[config.mk]
export PLATFORM = asap7
export DESIGN_NAME = sysid_probe_master
export DESIGN_NICKNAME = d
export VERILOG_FILES = /design/src/rtl/sysid_probe_master.sv
export SDC_FILE = /design/constraint.sdc
export NUM_CORES = 1
export LEC_CHECK = 0
export BUFFER_PORTS_ARGS = -buffer_cell BUFx4_ASAP7_75t_R
export CAP_MARGIN = 20
export CORE_MARGIN = 1
export CORE_UTILIZATION = 62
export CORNER = TC
export CTS_BUF_LIST = BUFx4_ASAP7_75t_R
export DETAILED_ROUTE_END_ITERATION = 12
export GPL_TIMING_DRIVEN = 0
export PLACE_DENSITY = 0.9
export SLEW_MARGIN = 20
export SYNTH_ARGS = -nofsm -noshare
export SYNTH_HDL_FRONTEND = slang
export SYNTH_SLANG_ARGS = --single-unit
[constraint.sdc]
# times in ps, capacitances in fF
create_clock -name clock -period 1020 [get_ports clock]
set_input_delay 102 -clock clock [delete_from_list [all_inputs] [get_ports clock]]
set_output_delay 102 -clock clock [all_outputs]
set_load 5 [all_outputs]
[src/rtl/sysid_probe_master.sv]
// Avalon-MM master that reads sysid words 0/1 and checks them against build constants.
// Optional macro SYSID_PROBE_AUTOSTART_EN: launch one probe automatically after each reset.
module sysid_probe_master #(
  parameter logic [31:0] EXPECTED_ID        = 32'd0,
  parameter logic [31:0] EXPECTED_TIMESTAMP = 32'd1510406386,
  parameter logic [15:0] TIMEOUT_CYCLES     = 16'd255
) (
  input  logic        clock,
  input  logic        reset,
  input  logic        start,
  output logic        avm_address,
  output logic        avm_read,
  input  logic        avm_waitrequest,
  input  logic [31:0] avm_readdata,
  output logic        busy,
  output logic        done,
  output logic        pass,
  output logic        id_match,
  output logic        ts_match,
  output logic        timeout,
  output logic [31:0] id_value,
  output logic [31:0] ts_value
);

  localparam logic [2:0] S_IDLE  = 3'd0;
  localparam logic [2:0] S_RD_ID = 3'd1;
  localparam logic [2:0] S_RD_TS = 3'd2;
  localparam logic [2:0] S_CHECK = 3'd3;
  localparam logic [2:0] S_FIN   = 3'd4;

  logic [2:0]  r_state;
  logic [15:0] r_stall_cnt;
  logic        r_pass;
  logic        r_id_match;
  logic        r_ts_match;
  logic        r_timeout;
  logic [31:0] r_id_value;
  logic [31:0] r_ts_value;

  logic        w_launch;
  logic        w_reading;
  logic        w_accept;
  logic        w_stall;
  logic [15:0] w_stall_inc;
  logic        w_timeout_hit;

`ifdef SYSID_PROBE_AUTOSTART_EN
  logic r_auto;

  // Armed by reset, consumed on the first IDLE cycle after reset releases.
  always_ff @(posedge clock) begin
    if (reset) begin
      r_auto <= 1'b1;
    end else if (r_state == S_IDLE) begin
      r_auto <= 1'b0;
    end
  end

  assign w_launch = start | r_auto;
`else
  assign w_launch = start;
`endif

  assign w_reading     = (r_state == S_RD_ID) || (r_state == S_RD_TS);
  assign w_accept      = w_reading && !avm_waitrequest;
  assign w_stall       = w_reading && avm_waitrequest;
  assign w_stall_inc   = r_stall_cnt + 16'd1;
  // Fires on the edge that closes the TIMEOUT_CYCLES-th stall of the current read.
  assign w_timeout_hit = w_stall && (TIMEOUT_CYCLES != 16'd0) && (w_stall_inc == TIMEOUT_CYCLES);

  always_ff @(posedge clock) begin
    if (reset) begin
      r_state     <= S_IDLE;
      r_stall_cnt <= 16'd0;
      r_pass      <= 1'b0;
      r_id_match  <= 1'b0;
      r_ts_match  <= 1'b0;
      r_timeout   <= 1'b0;
      r_id_value  <= 32'd0;
      r_ts_value  <= 32'd0;
    end else begin
      case (r_state)
        S_IDLE: begin
          if (w_launch) begin
            r_pass      <= 1'b0;
            r_id_match  <= 1'b0;
            r_ts_match  <= 1'b0;
            r_timeout   <= 1'b0;
            r_id_value  <= 32'd0;
            r_ts_value  <= 32'd0;
            r_stall_cnt <= 16'd0;
            r_state     <= S_RD_ID;
          end
        end
        S_RD_ID, S_RD_TS: begin
          if (w_accept) begin
            r_stall_cnt <= 16'd0;
            if (r_state == S_RD_ID) begin
              r_id_value <= avm_readdata;
              r_state    <= S_RD_TS;
            end else begin
              r_ts_value <= avm_readdata;
              r_state    <= S_CHECK;
            end
          end else if (w_timeout_hit) begin
            r_timeout  <= 1'b1;
            r_pass     <= 1'b0;
            r_id_match <= 1'b0;
            r_ts_match <= 1'b0;
            r_state    <= S_FIN;
          end else begin
            r_stall_cnt <= w_stall_inc;
          end
        end
        S_CHECK: begin
          r_id_match <= (r_id_value == EXPECTED_ID);
          r_ts_match <= (r_ts_value == EXPECTED_TIMESTAMP);
          r_pass     <= (r_id_value == EXPECTED_ID) && (r_ts_value == EXPECTED_TIMESTAMP);
          r_state    <= S_FIN;
        end
        S_FIN:   r_state <= S_IDLE;
        default: r_state <= S_IDLE;
      endcase
    end
  end

  assign avm_read    = w_reading;
  assign avm_address = (r_state == S_RD_TS);
  assign busy        = w_reading || (r_state == S_CHECK);
  assign done        = (r_state == S_FIN);
  assign pass        = r_pass;
  assign id_match    = r_id_match;
  assign ts_match    = r_ts_match;
  assign timeout     = r_timeout;
  assign id_value    = r_id_value;
  assign ts_value    = r_ts_value;

endmodule

# After elaboration in Yosys (flattened, before gate mapping)
# Index checks and enable logic that the tools add are counted.
[word_totals]
register_bits = 87
latch_bits = 0
mem_bits_rw = 0
romBits = 0
inputBits = 36
out_inout_bits = 72
word_cells = 66
memories = 0
[op_classes]
add_sub_neg = 1
mul = 0
div = 0
order_cmp = 0
n_eq_ne = 14
n_shift = 0
n_mux = 25
bitwise = 0
reduce_logical = 18
[op_table]
columns = ["cell", "n"]
rows = [
  ["$mux 32", 5],
  ["$pmux 32 s2", 2],
  ["$mux 16", 3],
  ["$eq 32x31->1 const B", 1],
  ["$logic_not 32->1", 1],
  ["$pmux 16 s2", 1],
  ["$add 16x1->16 const B", 1],
  ["$eq 16x8->1 const B", 1],
  ["$reduce_and 4->1", 4],
  ["$ne 2x2->1 const B", 6],
  ["$mux 3", 3],
  ["$pmux 1 s3", 3],
  ["$pmux 3 s3", 1],
  ["$eq 3x2->1 const B", 2],
  ["$mux 1", 6],
  ["$ne 3x3->1 const B", 2],
  ["$logic_and 1x1->1", 4],
  ["$eq 3x1->1 const B", 1],
  ["$eq 3x3->1 const B", 1],
  ["$logic_not 3->1", 1],
  ["$reduce_and 3->1", 1],
  ["$reduce_bool 3->1", 1],
  ["$logic_or 1x1->1", 2],
  ["$pmux 1 s2", 1],
  ["other kinds (4)", 4],
]

# Logic depth before layout (Yosys ltp)
# Gate-level depths: netlist of the first run.
[depth]
word_depth = 7
depth_mapped = 9
mapped_depth_nobuf = 7

# Least setup slack after synthesis of the first run
# OpenSTA, ideal clock, no wires.
[synth_path]
kind = "reg-to-reg"
from = "register r_stall_cnt[1]"
to = "register r_stall_cnt[13]"
setup_ps = 20.4
arrival_ps = 382.2
required_time_ps = 999.6
setup_slack_ps = 617.4
stages_incl_launch_ff = 10
path_buffers = 2
synth_period_minus_slack_ps = 402.6
path_cell_list = "DFFHQNx1 -> BUFx6f -> OR5x1 -> OR4x2 -> XOR2x2 -> OR4x1 -> OR5x1 -> BUFx3 -> NAND2x2 -> AO33x2"
[synth_between]
elab_chain_cells = 5
word_cells_on_any_way = 8
classes_between = "add/sub: 1; eq/ne: 2; mux: 3; reduce/logical: 2"
[synth_lines]
columns = ["element", "line_no", "text"]
rows = [
  ["from (decl)", "32", "logic [15:0] r_stall_cnt;"],
  ["from (signal assigned)", "112", "r_stall_cnt <= w_stall_inc;"],
  ["$add 16x1->16 (*)", "67", "assign w_stall_inc = r_stall_cnt + 16'd1;"],
  ["$eq 16x8->1", "69", "assign w_timeout_hit = w_stall && (TIMEOUT_CYCLES != 16'd0) && (w_stall_inc == TIMEOUT_CYCLES);"],
  ["$logic_and 1x1->1", "69", ""],
  ["$ne 3x3->1 (no line)", "n/a", ""],
  ["$reduce_and 3->1 (no line)", "n/a", ""],
]
# Mark *: on every way between the ends. The rest lies on a longest branch, timed or not. The select of a mux whose other input is x is not followed.
# A chain may end at the register's enable or synchronous reset.

# Final worst setup path of the first run
[layout_path]
from = "register r_state[0]"
to = "output port avm_read"
[layout_between]
elab_chain_cells = 2
word_cells_on_any_way = 3
classes_between = "eq/ne: 2; reduce/logical: 1"
[layout_lines]
columns = ["element", "line_no", "text"]
rows = [
  ["from (decl)", "31", "logic [2:0] r_state;"],
  ["from (signal assigned)", "73", "r_state <= S_IDLE;"],
  ["from (signal assigned)", "92", "r_state <= S_RD_ID;"],
  ["from (signal assigned)", "100", "r_state <= S_RD_TS;"],
  ["$eq 3x1->1 / $eq 3x2->1 (equally long branches)", "64", "assign w_reading = (r_state == S_RD_ID) || (r_state == S_RD_TS);"],
  ["$logic_or 1x1->1 (*)", "64", ""],
  ["to (decl)", "12", "output logic avm_read,"],
]
# Mark *: on every way between the ends. The rest lies on a longest branch, timed or not.

==> results of run 1 <==
[power groups by stage]
stage	combinational, mW	sequential [mW]	clock (mW)
5_1_grt	0.371	0.196	0.0564
3_3_place_gp	0.351	0.197	0
6_report	0.357	0.193	0.0531
2_1_floorplan	0.267	0.193	0
4_1_cts	0.357	0.193	0.0530
3_5_place_dp	0.355	0.198	0
[registers in the layout (all words and copies together) (netlist names)]
register,cells
r_stall_cnt,16
id_value,32
r_state,3
timeout,1
ts_match,1
pass,1
id_match,1
ts_value,32
[cells in the mapped netlist, types with 3 or more instances]
cell / instances / share of area
AND2x2: 13 / 0.017
AND3x1: 70 / 0.092
AND4x1: 13 / 0.020
AO21x1: 77 / 0.10
AO221x1: 5 / 0.011
AO32x1: 4 / 0.0070
AOI211x1: 4 / 0.011
AOI21x1: 5 / 0.0088
BUFx2: 38 / 0.042
DFFHQNx1: 87 / 0.38
INVx1: 90 / 0.059
NAND2x1: 73 / 0.096
NOR2x1: 20 / 0.026
NOR3x1: 3 / 0.0073
OA211x2: 6 / 0.011
OA21x2: 4 / 0.0062
OR2x2: 5 / 0.0066
OR3x1: 17 / 0.022
OR4x1: 13 / 0.020
OR5x1: 7 / 0.012
[metal layers]
metal	wire length [um]	track usage	share of wire	up-vias
M5	66	0.03503	0.044	0
M4	195	0.03360	0.13	82
M3	723	0.2483	0.48	418
M2	519	0.2760	0.35	2767
M6	0	0	0	0
M1	-	-	-	2137
M7	0	0	0	-
[worst reg2reg max path, stage by stage, from the launching register on]
cell,delay (ps)
DFFHQNx1,55
BUFx6f,25
OR5x1,64
OR4x2,66
OR2x2,36
XNOR2x1,26
OR5x1,63
BUFx6f,33
OA211x2,38
OA21x2,24
[cell families after synthesis]
logic type / Yosys count / synth area share
AND/OR/NAND/NOR: 238 / 0.3282
buffers and inverters: 132 / 0.1082
AO/OA/AOI/OAI: 110 / 0.1668
flip-flops: 87 / 0.3825
XOR/XNOR: 5 / 0.01231
adder cells (fa/ha/maj): 1 / 0.001978
[path summary, 6_finish.rpt]
check | startpoint | to | slack [ps]
worst max register to register | r_stall_cnt[1] | r_stall_cnt[10] | 588
worst max-delay path | r_state[0] | avm_read | 582
worst min register to register | ts_value[26] | ts_value[26] | 66
worst min-delay path | ts_value[26] | ts_value[26] | 66
[cell type report]
class | instances | area (sq um) | area share
multi-input combinational | 354 | 33.78 | 0.4185
sequential | 87 | 25.37 | 0.3143
timing repair buffer | 106 | 10.82 | 0.1340
inverter | 90 | 3.937 | 0.04877
buffer | 42 | 3.237 | 0.04010
tap | 76 | 2.216 | 0.02746
clock buffer | 10 | 1.021 | 0.01264
clock inverter | 5 | 0.3353 | 0.004155
[cell usage in the layout, fill, tap and decap left out, drive strengths merged, types with 6 or more instances in the layout]
| cell type | n |
|---|---|
| DFFHQN | 87 |
| AND4 | 13 |
| AO21 | 77 |
| INV | 95 |
| BUF | 158 |
| OR3 | 17 |
| NAND2 | 74 |
| NOR2 | 20 |
| AND3 | 70 |
| OA211 | 6 |
| OR4 | 14 |
| OR5 | 7 |
| AND2 | 13 |
[through the flow]
step                setup slack (ps)  power [mW]    util  hold slack (ps)  instance area [sq um]
floorplan                      617.4      0.4605       -            63.64                  66.32
global placement               597.1      0.5485  0.7499            64.93                  79.36
detailed placement             594.4      0.5529  0.7499            65.47                  79.36
CTS                            585.7      0.6027  0.7627            65.79                  80.71
global route                   574.0      0.6235  0.7627            67.78                  80.71
finish                         582.3      0.6031  0.7627            65.51                  80.71
==> results_dict.tcl, run 1 <==
set metrics [dict create \
    synth_area_per_cell_sq_um 0.1157 \
    start_util 0.6268 \
    area_growth_pct 21.70 \
    period_share 0.4291 \
    syn_inst 573 \
    grt_usage 0.1217 \
    die_y_um 12.34 \
    hold_viol 0 \
    worstPathArrival_ps 336 \
    reg2regPathDepth 9 \
    finalSetupViolCount 0 \
    die_w_um 12.34 \
    first_pass_iters 4 \
    p_per_area_nw_per_um2 7472 \
    critPathKind "flop to output port" \
    grt_start_max_net_pins 14 \
    seqPwrFrac 0.320 \
    vias_per_cell 7.018 \
    cts_setup_buffers 0 \
    pwr-share-comb 0.592 \
    hold_class "flop to flop" \
    grt_pass1_wl_mm 2.406 \
    tns_ps 0 \
    ctsHoldBuffers 0 \
    ir_drop_mv 4.401 \
    coreArea_sq_um 105.8 \
    ys_async_sr_fraction 0 \
    antenna_left 0 \
    synth_ff_type "DFFHQNx1" \
    drive_gt1_frac 0.2882 \
    tritoncts "built" \
    ys_ff_latch 87 \
    endpoint_kind "output port" \
    clkTransAtPathRegs_ps 26 \
    nets 726 \
    num_io_pins 108 \
    drt_iter0_drc 174 \
    fin_crit_ps 437.7 \
    clock_skew_ps 4.881 \
    rows 38 \
    numClockSinks 87 \
    crit_path_cell_trace "BUFx2, XOR2x2, AND2x2, BUFx2, BUFx2, BUFx4" \
    clock_tree.root_cell "BUFx4" \
    slowest_stage "DFFHQNx1" \
    outcome "finished, final reports clean" \
    synth.distinct_cells 33 \
    place_congestion 0.5873 \
    synth_fp_nets 609 \
    grt_pass1_vias 5116 \
    drt_drc_violations_left 0 \
    clk_latency_ps 65 \
    slew_headroom 0.7527 \
    hpwlAfterDp_mm 1.180 \
    vias 5404 \
    ys_warn_count 1 \
    wire_per_inst_um 1.952 \
    htree_levels 3 \
    crit_path_start_kind "flop" \
    max-clock-path-buffers 2 \
    cts_buffers 9 \
    maxCapViolations 0 \
    netlist_area_sq_um 66.32 \
    max_freq_mhz 2285 \
    clkPwrFrac 0.088 \
    port-buffer-count 106 \
    cts-resized-gates 0 \
    seq_area_frac_synth 0.3825 \
    power.leakage_nw 72.02 \
    die_area_sq_um 152.3 \
    cp.depth 6 \
    path_max_fanout 10 \
    num-fill-cells 565 \
    dp.cells 755 \
    swShare 0.4334 \
    switchingPower_mw 0.2614 \
    report.final.slew_viol_count 0 \
    crit_family "buffers and inverters" \
    max_slew.worst_pin.slew_ps 79.13 \
    hold_depth 2 \
    cp_num_buf_inv 4 \
    cp_slowest_stage_delay_ps 52 \
    n_antenna_cell 0 \
    crit_path_frequent_cell "BUFx2" \
    overflow 0 \
    routed_wl_mm 1.503 \
    rsz0062_at_grt "false" \
    internal_power_mw 0.3416 \
    instances_no_fill 770 \
    critPathRequiredTime_ps 918 \
]
(Power assumes the default switching activity.)
==> run 2: changes to the inputs <==
Settings changed: ABC_AREA set to 1, CORE_UTILIZATION 62 to 51, PLACE_DENSITY 0.9 to 0.79.
Clock period 1020 ps to 380 ps, I/O delays scaled along.
==> run 2 against run 1 <==
  * Sequential power grew to 2.6 times the previous value
  * Register-to-register slack lost 570 ps
  * First-iteration DRC count shrank 36%
  * Non-clock buffer count shrank 7
  * Critical path depth grew 5
  * Utilization shrank 12 points
  * Clock skew shrank 0.58 ps
  * Synthesized cell count shrank 7.2%
  * Worst setup slack lost 570 ps
  * Design area shrank 1.2%
  * Combinational power grew to 2.7 times the previous value
  * Global-route usage shrank 1.7 points
  * Critical endpoint is now r_stall_cnt[3]
  * Largest cell class unchanged
==> results_dict.tcl, run 2 <==
set metrics [dict create \
    cp_num_buf_inv 1 \
    yosys.cell_count.top_type "INVx1" \
    total_power_mw 1.594 \
    grt_pass1_vias 4955 \
    tritoncts "built" \
    hold_class "input port to flop" \
    clk_latency_ps 66 \
    final_cell_mix "116 x BUFx4, 104 x INVx1, 87 x DFFHQNx1" \
    place_congestion 0.5698 \
    max_slew.worst_pin.slew_ps 68.23 \
    nets 687 \
    crit_family "simple AND/OR/NAND/NOR gates" \
    die_y_um 13.28 \
    vias 5168 \
    critPathRequiredTime_ps 440 \
    netlist.top_cell.by_area "DFFHQNx1" \
    rsz0062_at_grt "false" \
    overflow 0 \
    cp_slowest_stage_delay_ps 71 \
    ys_top_cells_by_count "105 x INVx1, 87 x DFFHQNx1, 68 x AO21x1" \
    htree_levels 3 \
    synth.distinct_cells 30 \
    coreArea_sq_um 124.3 \
    grt_start_max_net_pins 20 \
    slew_headroom 0.7868 \
    crit_path_cell_trace "NOR2x1, NAND2x1, NOR3x1, XOR2x2, NOR2x1, NAND2x1, NOR2x2, AND2x4, BUFx12f, OAI21x1, AOI21x1" \
    drive_gt1_frac 0.3756 \
    die_w_um 13.28 \
    ys_top_cells_by_area "DFFHQNx1 39%, OA211x2 11%, AO21x1 9.2%" \
    netlist_area_sq_um 64.94 \
    cts_buffers 9 \
    num_io_pins 108 \
    grt_usage 0.1043 \
    first_pass_iters 4 \
    maxCapViolations 0 \
    hpwlAfterDp_mm 1.193 \
    ys_warn_count 1 \
    p_per_area_nw_per_um2 19990 \
    dp.cells 720 \
    antenna_left 0 \
    clkTransAtPathRegs_ps 27 \
    wire_per_inst_um 2.039 \
    path_max_fanout 10 \
    drt_drc_violations_left 0 \
    ys_async_sr_fraction 0 \
    instances_no_fill 737 \
    routed_wl_mm 1.503 \
    endpoint_kind "flop" \
    seq_area_frac_synth 0.3907 \
    crit_path_start_kind "flop" \
    finalSetupViolCount 0 \
    report.final.slew_viol_count 0 \
    outcome "finished, final reports clean" \
    numClockSinks 87 \
    ys_ff_latch 87 \
    syn_inst 532 \
    period_share 0.9638 \
    finalHoldWorstSlack_ps 6.854 \
    start_util 0.5223 \
    ir_drop_mv 11.50 \
    drt_iter0_drc 112 \
    vias_per_cell 7.012 \
    power.leakage_nw 73.53 \
    area_growth_pct 22.81 \
    worstPathArrival_ps 426 \
    slowest_stage "DFFHQNx1" \
    n_antenna_cell 0 \
    critPathKind "flop to flop" \
    rows 41 \
    final_common_cell "BUFx4" \
    fin_crit_ps 366.3 \
    synth_ff_type "DFFHQNx1" \
    clock_skew_ps 4.305 \
    clock_tree.root_cell "BUFx4" \
    synth_fp_nets 568 \
    pre_cts_slack_ps 6.637 \
    max-clock-path-buffers 2 \
    num-fill-cells 712 \
    tns_ps 0 \
    die_area_sq_um 176.5 \
    netlist.area_leader.share 0.3907 \
    max_freq_mhz 2730 \
    fin_ws_ps 13.75 \
    hold_viol 0 \
    port-buffer-count 106 \
    synth_area_per_cell_sq_um 0.1221 \
    grt_pass1_wl_mm 2.356 \
]
==> run 2: cell count changes after synthesis, sizes merged, moves of 9 or more <==
cell,previous run,this run
NOR2,20,29
AO21,77,68
AND2,13,3
AOI21,5,25
BUF,42,33
OA211,6,64
OR4,14,0
INV,90,107
NAND2,74,36
OR3,17,6
AND3,70,12
OAI21,2,25
==> run 2: through the flow <==
stage | area (sq um) | utilization
3_3_place_gp | 78.15 | 0.6285
2_1_floorplan | 64.94 | -
3_5_place_dp | 78.15 | 0.6285
4_1_cts | 79.55 | 0.6398
6_report | 79.75 | 0.6414
5_1_grt | 79.75 | 0.6414
==> run 2: cells by family after synthesis <==
group           synth area share
compound gates            0.2995
buf+inv                   0.1152
simple gates              0.1848
flops                     0.3907
xor+xnor                0.009879
==> run 2: worst paths after layout <==
| kind | depth (start not counted) | endpoint | slack [ps] | start |
|---|---|---|---|---|
| max | 11 | r_stall_cnt[3] | 14 | r_stall_cnt[6] |
| min | 3 | timeout | 7 | avm_waitrequest |
| max reg2reg | 11 | r_stall_cnt[3] | 14 | r_stall_cnt[6] |
| min reg2reg | 1 | timeout | 53 | timeout |
==> run 2: metal layers <==
metal	GRT usage	up-vias	part of all wire	wire length, um
M1	-	2017	-	-
M4	0.03424	74	0.10	152
M3	0.2083	333	0.48	719
M2	0.2269	2742	0.38	565
M7	0	-	0	0
M6	0	0	0	0
M5	0.04290	2	0.043	65
==> run 2: layout make-up <==
cell class | count | area [sq um] | area share
repair buffers | 109 | 11.07 | 0.1388
plain buffers | 32 | 2.697 | 0.03382
multi-input cells | 305 | 32.11 | 0.4026
inverters | 107 | 4.739 | 0.05941
clock buffers | 9 | 0.9185 | 0.01152
well taps | 82 | 2.391 | 0.02998
clock inverters | 6 | 0.4666 | 0.005850
flip-flops and latches | 87 | 25.37 | 0.3181
==> run 2: worst min-delay path: cells and delay by family <==
kind	cells	cell delay [ps]
buffers and inverters	1	25
and+or+nand+nor	1	16
AOI/OAI and AO/OA	1	9
==> run 2: what timing repair did <==
action,in CTS,in global routing
gates resized for setup,0,3
hold buffers,0,1
hold endpoints to repair,0,1
setup buffers,1,1
endpoints found under the setup margin,1,31
cloned,0,0
==> run 2: where the power goes <==
group | switching (mW) | internal, mW
Clock | 0.0955 | 0.0496
Combinational | 0.518 | 0.434
Sequential | 0.0485 | 0.448
==> run 3: changes to the inputs <==
Settings changed: CELL_PAD_IN_SITES_DETAIL_PLACEMENT set to 1, CELL_PAD_IN_SITES_GLOBAL_PLACEMENT set to 2, CORE_UTILIZATION 51 to 32, MAX_ROUTING_LAYER set to M5, PLACE_DENSITY 0.79 to unset, PLACE_DENSITY_LB_ADDON set to 0.1.
==> run 3 against run 2 <==
  * Clock skew down 0.11 ps
  * Wire length grew 16%
  * Design area up 1.4%
  * First-iteration DRC count down 21%
  * Non-clock buffer count grew 2
  * Fmax up 0.14%
  * Via count is 3.7% lower
  * Critical path type unchanged
  * Largest cell class unchanged
==> results_dict.tcl, run 3 (synthesis gave the netlist of run 2 again) <==
set metrics [dict create \
    dp.cells 742 \
    tritoncts "built" \
    die_w_um 16.25 \
    slew_headroom 0.7698 \
    final_common_cell "BUFx4" \
    die_area_sq_um 263.9 \
    ir_drop_mv 3.650 \
    ctsHoldBuffers 0 \
    clock_tree.root_cell "BUFx4" \
    max_slew.worst_pin.slew_ps 73.67 \
    rows 52 \
    m4WireLength_um 72 \
    grt_start_max_net_pins 15 \
    htree_levels 3 \
    grt_usage 0.1068 \
    worstPathArrival_ps 419 \
    crit_path_start_kind "flop" \
    hold_class "input port to flop" \
    outcome "finished, final reports clean" \
    n_antenna_cell 0 \
    period_share 0.9625 \
    fin_crit_ps 365.7 \
    path_max_fanout 10 \
    rrSetupSlack_ps 14 \
    grt_pass1_vias 5146 \
    area_growth_pct 24.47 \
    finalHoldWorstSlack_ps 4.172 \
    wl_m3_um 866 \
    multiInputGateArea_sq_um 32.16 \
    num-fill-cells 1241 \
    total_power_mw 1.621 \
    maxCapViolations 0 \
    drt_drc_violations_left 0 \
    clk_latency_ps 65 \
    coreArea_sq_um 199.4 \
    drive_gt1_frac 0.3799 \
    vias_per_cell 6.531 \
    first_pass_iters 4 \
    endpoint_kind "flop" \
    place_area_sq_um 78.79 \
    overflow 0 \
    critPathRequiredTime_ps 433 \
    max_freq_mhz 2734 \
    start_util 0.3257 \
    power.leakage_nw 74.20 \
    numClockSinks 87 \
    port-buffer-count 106 \
    final_cell_mix "117 x BUFx4, 104 x INVx1, 87 x DFFHQNx1" \
    drt_iter0_drc 89 \
    tns_ps 0 \
    place_congestion 0.5786 \
    max-clock-path-buffers 2 \
    nets 689 \
    hpwlAfterDp_mm 1.393 \
    antenna_left 0 \
    hold_viol 0 \
    critPathKind "flop to flop" \
    cts_buffers 9 \
    num_io_pins 108 \
    grt_pass1_wl_mm 2.693 \
    regArea_sq_um 25.37 \
    wl_m2_um 733 \
    routed_wl_mm 1.747 \
    finalInstanceArea_sq_um 80.83 \
    instances_no_fill 762 \
    finalSetupViolCount 0 \
    clkTransAtPathRegs_ps 28 \
    report.final.slew_viol_count 0 \
    wire_per_inst_um 2.293 \
    clock_skew_ps 4.191 \
    die_y_um 16.25 \
    p_per_area_nw_per_um2 20060 \
    vias 4977 \
]
==> run 3: metrics by stage <==
stage,setup slack (ps),util
after global routing,-0.05665,0.4054
after global placement,-6.143,0.3951
final,14.26,0.4054
after detailed placement,-9.341,0.3951
after CTS,1.823,0.4037
after floorplan,37.83,-
==> run 3: layer usage <==
layer / share of wire / vias to the layer above / track usage
M2: 0.42 / 2679 / 0.1793
M1: - / 2021 / -
M6: 0 / 0 / -
M5: 0.042 / 0 / 0.02823
M4: 0.041 / 73 / 0.01868
M7: 0 / - / -
M3: 0.50 / 204 / 0.1713
==> run 3: cell type report <==
type	count	share of cell area
multi-input cells	305	0.3979
well taps	104	0.03752
repair buffers	111	0.1400
clock inverters	6	0.005772
clock buffers	10	0.01263
inverters	107	0.05862
flip-flops and latches	87	0.3139
plain buffers	32	0.03373
==> run 3: power by group <==
part | total [mW] | internal, mW | leakage, nW | switching (mW)
sequential | 0.496 | 0.448 | 19.5 | 0.0475
combinational | 0.972 | 0.442 | 53.0 | 0.530
clock | 0.154 | 0.0541 | 1.71 | 0.0995
total | 1.62 | 0.944 | 74.2 | 0.677
==> run 3: worst paths after layout <==
check                                start  cells past startpoint           end
worst max-delay path            r_state[0]                     10  ts_value[25]
worst min-delay path                 reset                      3       timeout
worst max register to register  r_state[0]                     10  ts_value[25]
worst min register to register     timeout                      1       timeout
==> run 3: worst max-delay path: stages (launching register included) <==
cell and delay [ps]:
DFFHQNx1 62, BUFx3 23, AND3x1 26, BUFx4f 21
NOR2x2 15, INVx3 19, NOR2x2 28, OR3x2 55
INVx1 27, BUFx2 39, OA211x2 33
==> run 3: timing repair <==
item	CTS	global route
pin swaps	0	1
setup buffers	2	3
endpoints found under the setup margin	31	75
resized for setup	3	4
endpoints found under the hold margin	0	0
